===== config.mk =====
export PLATFORM = asap7
export DESIGN_NAME = uart_tx_scheduler
export DESIGN_NICKNAME = d
export VERILOG_FILES = /design/src/rtl/uart_tx_scheduler.sv
export SDC_FILE = /design/constraint.sdc
export NUM_CORES = 1
export LEC_CHECK = 0
export BUFFER_PORTS_ARGS = -buffer_cell BUFx2_ASAP7_75t_R
export CAP_MARGIN = 5
export CORE_UTILIZATION = 35
export CORNER = WC
export DETAILED_ROUTE_END_ITERATION = 8
export PLACE_DENSITY = 0.59
export REMOVE_ABC_BUFFERS = 1
export SETUP_SLACK_MARGIN = 40.0
export SLEW_MARGIN = 20
export SYNTH_ARGS = -nofsm -noshare
export SYNTH_HDL_FRONTEND = slang
export SYNTH_SLANG_ARGS = --single-unit

===== constraint.sdc =====
# times in ps, capacitances in fF
create_clock -name clock -period 590 [get_ports clock]
set_input_delay 88.5 -clock clock [delete_from_list [all_inputs] [get_ports clock]]
set_output_delay 88.5 -clock clock [all_outputs]
set_load 0.5 [all_outputs]

===== src/rtl/uart_tx_scheduler.sv =====
`default_nettype none
// ---------------------------------------------------------------------------
// uart_tx_scheduler: shares one UartTx between a buffered MMIO word path and a
// byte-wise DMA requester. Words are sent LSB byte first.
// Revision: 1.0
// ---------------------------------------------------------------------------
module uart_tx_scheduler #(
  parameter int SEND_BUF_SIZE = 16,
  parameter int CNT_W         = $clog2(SEND_BUF_SIZE) + 1
) (
  input  logic             clock,
  input  logic             reset,
  input  logic             push_en,
  input  logic [31:0]      push_data,
  input  logic             dma_req,
  input  logic [7:0]       dma_data,
  output logic             dma_ack,
  output logic             tx_start,
  output logic [7:0]       sdata,
  input  logic             tx_busy,
  output logic [CNT_W-1:0] free_words,
  output logic             buf_empty,
  output logic             overflow
);

  localparam int               PTR_W = $clog2(SEND_BUF_SIZE);
  localparam logic [CNT_W-1:0] DEPTH = CNT_W'(SEND_BUF_SIZE);

  localparam logic [1:0] IDLE      = 2'd0;
  localparam logic [1:0] START     = 2'd1;
  localparam logic [1:0] WAIT_ACK  = 2'd2;
  localparam logic [1:0] WAIT_DONE = 2'd3;

  logic [31:0]      mem_q [SEND_BUF_SIZE];
  logic [1:0]       state_q, state_d;
  logic             src_dma_q, src_dma_d;
  logic [1:0]       byte_idx_q, byte_idx_d;
  logic [PTR_W-1:0] rd_ptr_q, rd_ptr_d;
  logic [PTR_W-1:0] wr_ptr_q, wr_ptr_d;
  logic [CNT_W-1:0] occ_q, occ_d;
  logic             overflow_q, overflow_d;
  logic [7:0]       sdata_q, sdata_d;

  logic             w_push_ok;
  logic             w_pop;
  logic [31:0]      w_rd_word;

  // Fullness is judged on registered occupancy, so a same-cycle pop never frees a slot.
  assign w_push_ok = push_en && (occ_q != DEPTH);
  assign w_pop     = (state_q == START) && !src_dma_q && (byte_idx_q == 2'd3);
  assign w_rd_word = mem_q[rd_ptr_q];

  always_comb begin
    state_d    = state_q;
    src_dma_d  = src_dma_q;
    byte_idx_d = byte_idx_q;
    sdata_d    = sdata_q;
    case (state_q)
      IDLE: begin
        // DMA only wins at a word boundary, so a word is never split by DMA bytes.
        if (!tx_busy) begin
          if (dma_req && (byte_idx_q == 2'd0)) begin
            sdata_d   = dma_data;
            src_dma_d = 1'b1;
            state_d   = START;
          end else if ((occ_q != '0) || (byte_idx_q != 2'd0)) begin
            sdata_d   = w_rd_word[{byte_idx_q, 3'b000} +: 8];
            src_dma_d = 1'b0;
            state_d   = START;
          end
        end
      end
      START: begin
        if (!src_dma_q) begin
          byte_idx_d = byte_idx_q + 2'd1;
        end
        state_d = WAIT_ACK;
      end
      WAIT_ACK: begin
        if (tx_busy) begin
          state_d = WAIT_DONE;
        end
      end
      WAIT_DONE: begin
        if (!tx_busy) begin
          state_d = IDLE;
        end
      end
      default: state_d = IDLE;
    endcase
  end

  always_comb begin
    wr_ptr_d   = w_push_ok ? wr_ptr_q + PTR_W'(1) : wr_ptr_q;
    rd_ptr_d   = w_pop ? rd_ptr_q + PTR_W'(1) : rd_ptr_q;
    occ_d      = occ_q + CNT_W'(w_push_ok) - CNT_W'(w_pop);
    overflow_d = overflow_q | (push_en & ~w_push_ok);
  end

  always_ff @(posedge clock) begin
    if (reset) begin
      state_q    <= IDLE;
      src_dma_q  <= 1'b0;
      byte_idx_q <= 2'd0;
      rd_ptr_q   <= '0;
      wr_ptr_q   <= '0;
      occ_q      <= '0;
      overflow_q <= 1'b0;
      sdata_q    <= 8'd0;
    end else begin
      state_q    <= state_d;
      src_dma_q  <= src_dma_d;
      byte_idx_q <= byte_idx_d;
      rd_ptr_q   <= rd_ptr_d;
      wr_ptr_q   <= wr_ptr_d;
      occ_q      <= occ_d;
      overflow_q <= overflow_d;
      sdata_q    <= sdata_d;
    end
  end

  always_ff @(posedge clock) begin
    if (w_push_ok && !reset) begin
      mem_q[wr_ptr_q] <= push_data;
    end
  end

  assign tx_start   = (state_q == START);
  assign dma_ack    = tx_start & src_dma_q;
  assign sdata      = sdata_q;
  assign free_words = DEPTH - occ_q;
  assign buf_empty  = (occ_q == '0);
  assign overflow   = overflow_q;

endmodule
`default_nettype wire


==> results.md, run 1 <==
- WL/cell: 2.74 um
- Top Ports: 62
- DR iter-0 viols: 571
- Number of distinct library cells after synthesis: 34
- Gate count after technology mapping: 2,687
- Final Hold Violating Endpoints: 0
- Setup_tns: 0 ps
- RSZ-0062 raised after global routing: yes
- Power per Cell Area: 6100 nW/um^2
- Via count: 23.2k
- Vias in the first global route: 20.8k
- GRT overflow: 0
- Crit path max fanout: 73
- Core area: 1000 sq um
- Most common cell after layout, fill and taps aside: AO21x1
- Layout Cell Area excl Fill: 371 sq um
- Main area contributors after synthesis: DFFHQNx1, AO21x1, NOR2x1
- First-pass GRT wire length: 12,000 um
- Min Hold Slack: 6.06 ps
- Measured slew at the worst slew-check pin: 195 ps
- Maximum vdd drop: 2.34 mV
- Ratio of cells with drive above 1 in the final layout: 0.216
- Yosys top cell area share: 0.448
- Critical Path RT: 710 ps
- Residual DRC: 0
- CP max stage cell: DFFHQNx3
- CP max stage delay: 138 ps
- Kind of critical path: reg2reg
- Worst EP arrival: 700 ps
- Post-Place Worst Slack: 33.9 ps
- Antenna cells: 0
- Setup violations, final: 0
- CTS H-tree lvls: 1
- CTS clock-pin slew for the worst setup and hold paths: 27 ps
- CTS Buf Count: 30
- Flops & latches, synth: 543
- Max-Cap Viols: 0
- Slew Limit Fails: 0
- Most area-hungry cell type in the Yosys netlist: DFFHQNx1
- Mapped Area: 354 sq um
- LEAKAGE: 4820 nW
- Total power after layout: 2.26 mW
- Total Die Area: 1140 sq um
- Period minus WS final: 580 ps
- RD Place Congestion: 0.553
- Pin count of the biggest net entering global routing: 74
- Post-DP Area: 353 sq um
- Clock Path Buffers: 3
- CTS tree: done
- Critical Path, Cell by Cell: BUFx10, AND2x2, AO21x1, AO22x1, AO221x1, OA222x2, AND4x1, AOI211x1
- CTS root buf: BUFx8
- Fin cells: 2,964
- IO Port Bufs: 61
- Min-Delay Path Class: in2reg
- Outcome: complete, no violations
- Via density: 7.83
- Tcrit/Tclk final: 0.983
- Most frequent cells in the layout: AO21x1, DFFHQNx1, NOR2x1
- PnR worst setup slack: 9.95 ps
- Die width: 33.8 um
- Avg Inst Size Synth: 0.132 sq um
- Register area share after synthesis: 0.448
- Layout area overhead: 4.81%
- Initial Util: 0.352
- Slew headroom: 0.391
- Final net count: 2,693
- GRT Overall Usage: 0.0823
- CTS sink cnt: 543
- Routed Antenna Nets: 0
- # rows: 117
- Final Skew: 18.4 ps
- Crit path capture type: flop
- Dpl hpwl: 4770 um
- DR pass1 iterations: 4
- Fmax: 1720 MHz
- Number of instances in the placed design: 2,870
- Clk Latency, worst-skew pair: 151 ps
- Synth Warn #: 1
- Critical path launch point type: flop
- Final core utilization: 0.369
- Routed WL: 8110 um
- Die Y: 33.8 um
## final timing paths
kind	cells past startpoint	slack (ps)	endpoint	startpoint
worst max-delay path	8	10	sdata[4]	flop
worst min-delay path	2	6	mem_q[15][25]	push_data[25]
worst max register to register	8	10	sdata[4]	flop
worst min register to register	2	101	overflow	overflow
## sequential cells by signal, indices dropped and copies added (netlist names), named ones only
register / flops
mem_q: 512
sdata: 8
occ_q: 5
rd_ptr_q: 4
byte_idx_q: 2
src_dma_q: 1
wr_ptr_q: 4
overflow: 1
state_q: 2
## logic make-up (layout without fill, tap and decap cells)
logic type	Yosys count	after routing	synth area share
AO/OA/AOI/OAI	962	962	0.260
XOR/XNOR	12	12	0.00544
adder cells (fa/ha/maj)	1	1	0.000577
buffers and inverters	268	252	0.0620
flip-flops	543	543	0.448
AND/OR/NAND/NOR	901	901	0.224
## final cells by class
type / count / area [sq um]
well taps: 293 / 8.54
repair buffers: 167 / 14.8
inverters: 29 / 1.31
multi-input cells: 1876 / 173
clock buffers: 45 / 13.0
flip-flops and latches: 543 / 158
clock inverters: 11 / 1.22
fillers: 4538 / 632
## cell usage after synthesis
cell type,number
FAx1,1
AND3x1,23
AOI21x1,1
AO22x1,80
XNOR2x2,9
DFFHQNx1,543
AND4x2,1
NOR2x1,521
AND2x2,274
BUFx2,167
INVx1,29
OA21x2,17
XOR2x2,3
OR3x1,38
AND4x1,9
OAI21x1,11
BUFx3,36
OR2x2,20
NOR2x2,1
AOI211x1,8
OAI22x1,1
AO21x1,796
AO221x1,24
BUFx4f,10
BUFx12f,3
BUFx10,1
OR4x1,3
BUFx5,1
OA222x2,8
OR3x2,1
NAND2x1,10
OA211x2,8
AO222x2,8
BUFx6f,21
## per-layer routing
| metal | global-route usage | routed length (um) |
|---|---|---|
| M7 | 0 | 0 |
| M3 | 0.168 | 3850 |
| M6 | 0 | 0 |
| M2 | 0.204 | 3460 |
| M5 | 0.0114 | 123 |
| M4 | 0.0156 | 673 |
## worst max-delay path, delay by kind of cell (launching register included)
kind,cells,cell delay (ps)
flops,1,138
buf+inv,1,65
simple gates,2,96
compound gates,5,199
## what timing repair did
item / 4_1_cts / 5_1_grt
gates resized for setup: 4 / 9
pin swaps: 0 / 2
setup endpoints to repair: 24 / 43
endpoints found under the hold margin: 151 / 16
setup buffers: 2 / 6
hold buffers: 25 / 5
## where the power goes
part | internal [mW] | switching, mW | leakage, nW
Clock | 0.377 | 0.306 | 299
Combinational | 0.276 | 0.150 | 2750
Sequential | 1.07 | 0.0775 | 1770
Power figures use the tool's default switching activity.
==> run 2: changes to the inputs <==
- PLACE_DENSITY: 0.59 -> default
- SKIP_CTS_REPAIR_TIMING: default -> 1
==> run 2 against run 1 <==
Against the previous run: sequential share of layout area is 0.16 points lower; largest cell class unchanged; clock-buffer cell count is 5 lower; first-iteration DRC count is 1.1% lower; critical path type unchanged; critical path depth is 2 higher; clock skew is 1.4 ps higher; global-route usage is 0.092 points higher; final cell count is 0.47% higher; utilization is 0.14 points higher; worst hold slack better by 0.57 ps; critical endpoint unchanged; non-clock buffer count is 20 higher; highest routed layer unchanged; sequential power hardly changed.
==> results.md, run 2 (same netlist as run 1, synthesis figures left out) <==
- Die width: 33.8 um (unchanged)
- Final Hold Violating Endpoints: 0 (unchanged)
- Vias in the first global route: 20.8k (-0.11%)
- Clk Latency, worst-skew pair: 154 ps (+3 ps)
- Residual DRC: 0 (unchanged)
- Routed WL: 8290 um (+2.2%)
- First-pass GRT wire length: 12,100 um (+1.1%)
- CTS clock-pin slew for the worst setup and hold paths: 26 ps (about the same)
- Top Ports: 62 (unchanged)
- Crit path capture type: flop
- Critical path launch point type: flop
- Final Skew: 19.8 ps (+1.42 ps)
- CP max stage cell: DFFHQNx3
- Post-Place Worst Slack: 41.4 ps (+7.43 ps)
- RD Place Congestion: 0.547 (-1.1%)
- Critical Path RT: 700 ps (-10 ps)
- Core area: 1000 sq um (unchanged)
- Final net count: 2,713 (+0.74%)
- Switching Fraction: 0.240 (+0.00442)
- Pin count of the biggest net entering global routing: 86 (+16%)
- Top delay family on crit path: buffers and inverters
- Min-Delay Path Class: in2reg
- Clock Path Buffers: 3 (unchanged)
- LEAKAGE: 4890 nW (+1.5%)
- Via count: 23.3k (+0.42%)
- Setup_tns: 0 ps (unchanged)
- Die Y: 33.8 um (unchanged)
- CTS root buf: BUFx8
- Largest reg by FF count: mem_q
- Period minus WS final: 557 ps (-23.1 ps)
- Crit path buf inv count: 4 (+3)
- Dpl hpwl: 4950 um (+3.9%)
- Max-Cap Viols: 0 (unchanged)
- Total power after layout: 2.18 mW (-3.4%)
- Pint: 1.65 mW (-4.0%)
- Tcrit/Tclk final: 0.944 (-0.0392)
- Most common cell after layout, fill and taps aside: AO21x1
- Combinational power share: 0.197 (+0.008)
- Outcome: complete, no violations
- Net Sw Power: 0.524 mW (-1.6%)
- Fmax: 1800 MHz (+4.1%)
- PnR worst setup slack: 33.0 ps (+23.1 ps)
- Initial Util: 0.352 (unchanged)
- GRT overflow: 0 (unchanged)
- Worst EP arrival: 667 ps (-33 ps)
- # rows: 117 (unchanged)
- DR pass1 iterations: 4 (unchanged)
- RSZ-0062 raised after global routing: yes
- DR iter-0 viols: 565 (-1.1%)
- Most frequent cells in the layout: AO21x1, DFFHQNx1, NOR2x1
- CTS sink cnt: 543 (unchanged)
- Kind of critical path: reg2reg
- Measured slew at the worst slew-check pin: 202 ps (+6.88 ps)
- Layout area overhead: 5.21%
- Critical Path, Cell by Cell: BUFx6f, BUFx16f, BUFx12f, BUFx12f, AND2x2, AO21x1, AO22x1, OR3x1, AO21x1, AOI211x1
- Routed Antenna Nets: 0 (unchanged)
- CTS H-tree lvls: 1 (unchanged)
- CP max stage delay: 129 ps (-9 ps)
- Slew Limit Fails: 0 (unchanged)
- CTS Buf Count: 30 (unchanged)
- GRT Overall Usage: 0.0832 (+0.000917)
- CTS tree: done
- Maximum vdd drop: 2.35 mV (+0.55%)
- Crit path max fanout: 24 (-67%)
- Max FFs per register: 512 (unchanged)
- Via density: 7.83 (about the same)
- Hold path startpoint: push_data[1]
- Ratio of cells with drive above 1 in the final layout: 0.220 (+0.00409)
- WL/cell: 2.78 um (+1.7%)
- Setup violations, final: 0 (unchanged)
- Clock share of power: 0.276 (-0.026)
- Power per Cell Area: 5870 nW/um^2 (-3.8%)
- Seq pwr share: 0.527 (+0.018)
- IO Port Bufs: 61 (unchanged)
- Slew headroom: 0.369 (-0.0215)
- Total Die Area: 1140 sq um (unchanged)
- Antenna cells: 0 (unchanged)
run 2: changes by cell type in the layout (fill, tap and decap cells not counted), sizes merged:
| cell | previous run | this run |
|---|---|---|
| INV | 39 | 37 |
| CKINVDC | 1 | 2 |
| BUF | 212 | 227 |
run 2: worst reg2reg max path, stage by stage, from the launching register on:
cell and delay (ps):
DFFHQNx3 129, BUFx6f 49, BUFx16f 36, BUFx12f 42, BUFx12f 43, AND2x2 36, AO21x1 32, AO22x1 39
OR3x1 46, AO21x1 40, AOI211x1 27
run 2: cell type report:
class	instances	area [sq um]
clock buffers	40	10.7
clock inverters	10	1.34
fillers	4573	631
inverters	29	1.37
multi-input cells	1876	173
flip-flops and latches	543	158
well taps	293	8.54
repair buffers	187	18.3
run 2: through the flow:
stage / cells / area (sq um) / hold WS [ps] / util
floorplan: 2448 / 333 / 79.8 / -
CTS: 2933 / 367 / -8.86 / 0.366
finish: 2978 / 372 / 6.63 / 0.371
global placement: 2883 / 355 / 99.9 / 0.354
global route: 2978 / 372 / 0.0214 / 0.371
detailed placement: 2883 / 355 / 102 / 0.354
run 2: metal layers:
metal | wire length [um] | track usage | up-vias
M7 | 0 | 0 | -
M4 | 611 | 0.0125 | 101
M6 | 0 | 0 | 0
M2 | 3580 | 0.210 | 13057
M1 | - | - | 9010
M3 | 3970 | 0.170 | 1136
M5 | 122 | 0.0109 | 0
run 2: final timing paths:
path	end	slack, ps	cells after the start
hold / removal	mem_q[3][1]	7	2
setup reg to reg	sdata[4]	33	10
setup / recovery	sdata[4]	33	10
hold reg to reg	overflow	102	2
run 2: power by group through the flow:
stage          registers (mW)  clock network, mW  logic (mW)
2_1_floorplan            1.17                  0       0.368
3_3_place_gp             1.18                  0       0.419
3_5_place_dp             1.18                  0       0.423
4_1_cts                  1.15              0.611       0.426
5_1_grt                  1.16              0.635       0.451
6_report                 1.15              0.603       0.429
==> run 3: changes to the inputs <==
- CORE_ASPECT_RATIO: default -> 1.75
==> run 3 against run 2 <==
Against the previous run: utilization is 0.27 points lower; flip-flop and latch count unchanged; critical path depth down 1; sequential power about the same; non-clock buffer count down 25; clock skew is 0.74 ps lower; design area shrank 0.69%; largest power group unchanged; highest routed layer unchanged.
==> results.md, run 3 (same netlist as run 1, synthesis figures left out) <==
- IO Port Bufs: 61 (unchanged)
- Top Ports: 62 (unchanged)
- Slew headroom: 0.420 (+0.0505)
- Power per Cell Area: 5940 nW/um^2 (+1.1%)
- Slew Limit Fails: 0 (unchanged)
- Die Y: 44.0 um (+30%)
- Max FFs per register: 512 (unchanged)
- Routed Antenna Nets: 0 (unchanged)
- Final net count: 2,686 (-1.0%)
- GRT overflow: 0 (unchanged)
- Final Skew: 19.1 ps (-0.736 ps)
- Via count: 23.1k (-1.0%)
- RSZ-0062 raised after global routing: yes
- Worst EP arrival: 654 ps (-13 ps)
- DR pass1 iterations: 6 (+2)
- Final core utilization: 0.368 (-0.00270)
- Initial Util: 0.352 (about the same)
- Crit path buf inv count: 2 (-2)
- Setup violations, final: 0 (unchanged)
- Final Hold Violating Endpoints: 0 (unchanged)
- Outcome: complete, no violations
- Combinational power share: 0.194 (-0.003)
- First-pass GRT wire length: 12,200 um (+0.24%)
- Crit path max fanout: 44 (+83%)
- CTS clock-pin slew for the worst setup and hold paths: 27 ps (about the same)
- Setup_tns: 0 ps (unchanged)
- Critical Path RT: 701 ps (about the same)
- Min-Delay Path Class: in2reg
- DR iter-0 viols: 541 (-4.2%)
- Clock share of power: 0.281 (+0.005)
- Seq pwr share: 0.525 (-0.002)
- Fmax: 1840 MHz (+2.5%)
- FF-to-FF path depth: 9 (-1)
- CTS sink cnt: 543 (unchanged)
- CTS tree: done
- Stages on worst setup path: 9 (-1)
- Min Hold Slack: 6.32 ps (-0.304 ps)
- CTS Buf Count: 28 (-6.7%)
- Via density: 7.77 (-0.73%)
- Residual DRC: 0 (unchanged)
- Post-Place Worst Slack: 29.9 ps (-11.4 ps)
- Critical path launch point type: flop
- Die width: 26.0 um (-23%)
- Routed WL: 8190 um (-1.2%)
- Fillers: 4,473 (-2.2%)
- Dpl hpwl: 4990 um (+0.71%)
- # rows: 155 (+32%)
- Net Sw Power: 0.522 mW (-0.36%)
- Layout area overhead: 4.48%
- Critical Path, Cell by Cell: BUFx3, BUFx6f, AND2x2, AO21x1, AO22x1, AO221x1, OA222x2, AND4x1, AOI211x1
- PnR worst setup slack: 46.8 ps (+13.8 ps)
- Pint: 1.67 mW (+0.63%)
- Largest reg by FF count: mem_q
- Ratio of cells with drive above 1 in the final layout: 0.212 (-0.00733)
- Core area: 1000 sq um (about the same)
- WL/cell: 2.76 um (-0.95%)
- Most frequent cells in the layout: AO21x1, DFFHQNx1, NOR2x1
- Clock Path Buffers: 3 (unchanged)
- Fin cells: 2,970 (-0.27%)
- Most common cell after layout, fill and taps aside: AO21x1
- CP max stage delay: 112 ps (-17 ps)
- GRT Overall Usage: 0.0838 (+0.000555)
- CTS H-tree lvls: 1 (unchanged)
- Period minus WS final: 543 ps (-13.8 ps)
- Clk Latency, worst-skew pair: 149 ps (-4 ps)
- Maximum vdd drop: 2.48 mV (+5.3%)
- Total Die Area: 1150 sq um (+0.44%)
- LEAKAGE: 4800 nW (-1.9%)
- Pin count of the biggest net entering global routing: 63 (-27%)
- Tcrit/Tclk final: 0.921 (-0.0234)
- Number of instances in the placed design: 2,892 (+0.31%)
- Crit path capture type: flop
- Worst Hold Depth: 2 (unchanged)
- CP max stage cell: DFFHQNx3
- Vias in the first global route: 21.0k (+0.84%)
- RD Place Congestion: 0.561 (+2.4%)
- Kind of critical path: reg2reg
- Measured slew at the worst slew-check pin: 186 ps (-16.2 ps)
- CTS root buf: BUFx8
- Top delay family on crit path: compound AO/OA/AOI/OAI gates
- Max-Cap Viols: 0 (unchanged)
- Antenna cells: 0 (unchanged)
- Switching Fraction: 0.238 (-0.00179)
## run 3: path summary, 6_finish.rpt
| kind | from | endpoint | slack (ps) |
|---|---|---|---|
| worst max register to register | flop | sdata[3] | 47 |
| worst max-delay path | flop | sdata[3] | 47 |
| worst min register to register | rd_ptr_q[2] | flop | 102 |
| worst min-delay path | push_data[19] | mem_q[4][19] | 6 |
## run 3: metrics by stage
| stage | instance area (sq um) | power [mW] |
|---|---|---|
| after floorplan | 333 | 1.54 |
| after global placement | 354 | 1.60 |
| after detailed placement | 354 | 1.60 |
| after CTS | 367 | 2.20 |
| after global routing | 369 | 2.25 |
| final | 369 | 2.19 |
## run 3: area by class of cell
type / instances / area [sq um] / share of cell area
Timing Repair Buffer: 162 / 14.9 / 0.0404
Sequential cell: 543 / 158 / 0.429
Clock buffer: 44 / 11.3 / 0.0306
Inverter: 29 / 1.34 / 0.00363
Multi-Input combinational cell: 1876 / 173 / 0.469
Clock inverter: 6 / 1.08 / 0.00292
Tap cell: 310 / 9.04 / 0.0245
## run 3: power groups by stage
stage	clock network, mW	logic [mW]	registers (mW)
2_1_floorplan	0	0.368	1.17
3_3_place_gp	0	0.416	1.18
3_5_place_dp	0	0.421	1.18
4_1_cts	0.623	0.423	1.15
5_1_grt	0.647	0.447	1.16
6_report	0.616	0.426	1.15
## run 3: metal layers
metal	wire [um]	vias up	track usage
M7	0	-	0
M6	0	0	0
M5	159	0	0.0140
M4	673	96	0.0141
M3	4230	1169	0.185
M2	3130	12849	0.191
M1	-	8958	-
## run 3: worst register-to-register path: stages, from the launching register on
cell and delay, ps:
DFFHQNx3 112, BUFx3 48, BUFx6f 52, AND2x2 70, AO21x1 32, AO22x1 38
AO221x1 50, OA222x2 55, AND4x1 31, AOI211x1 21
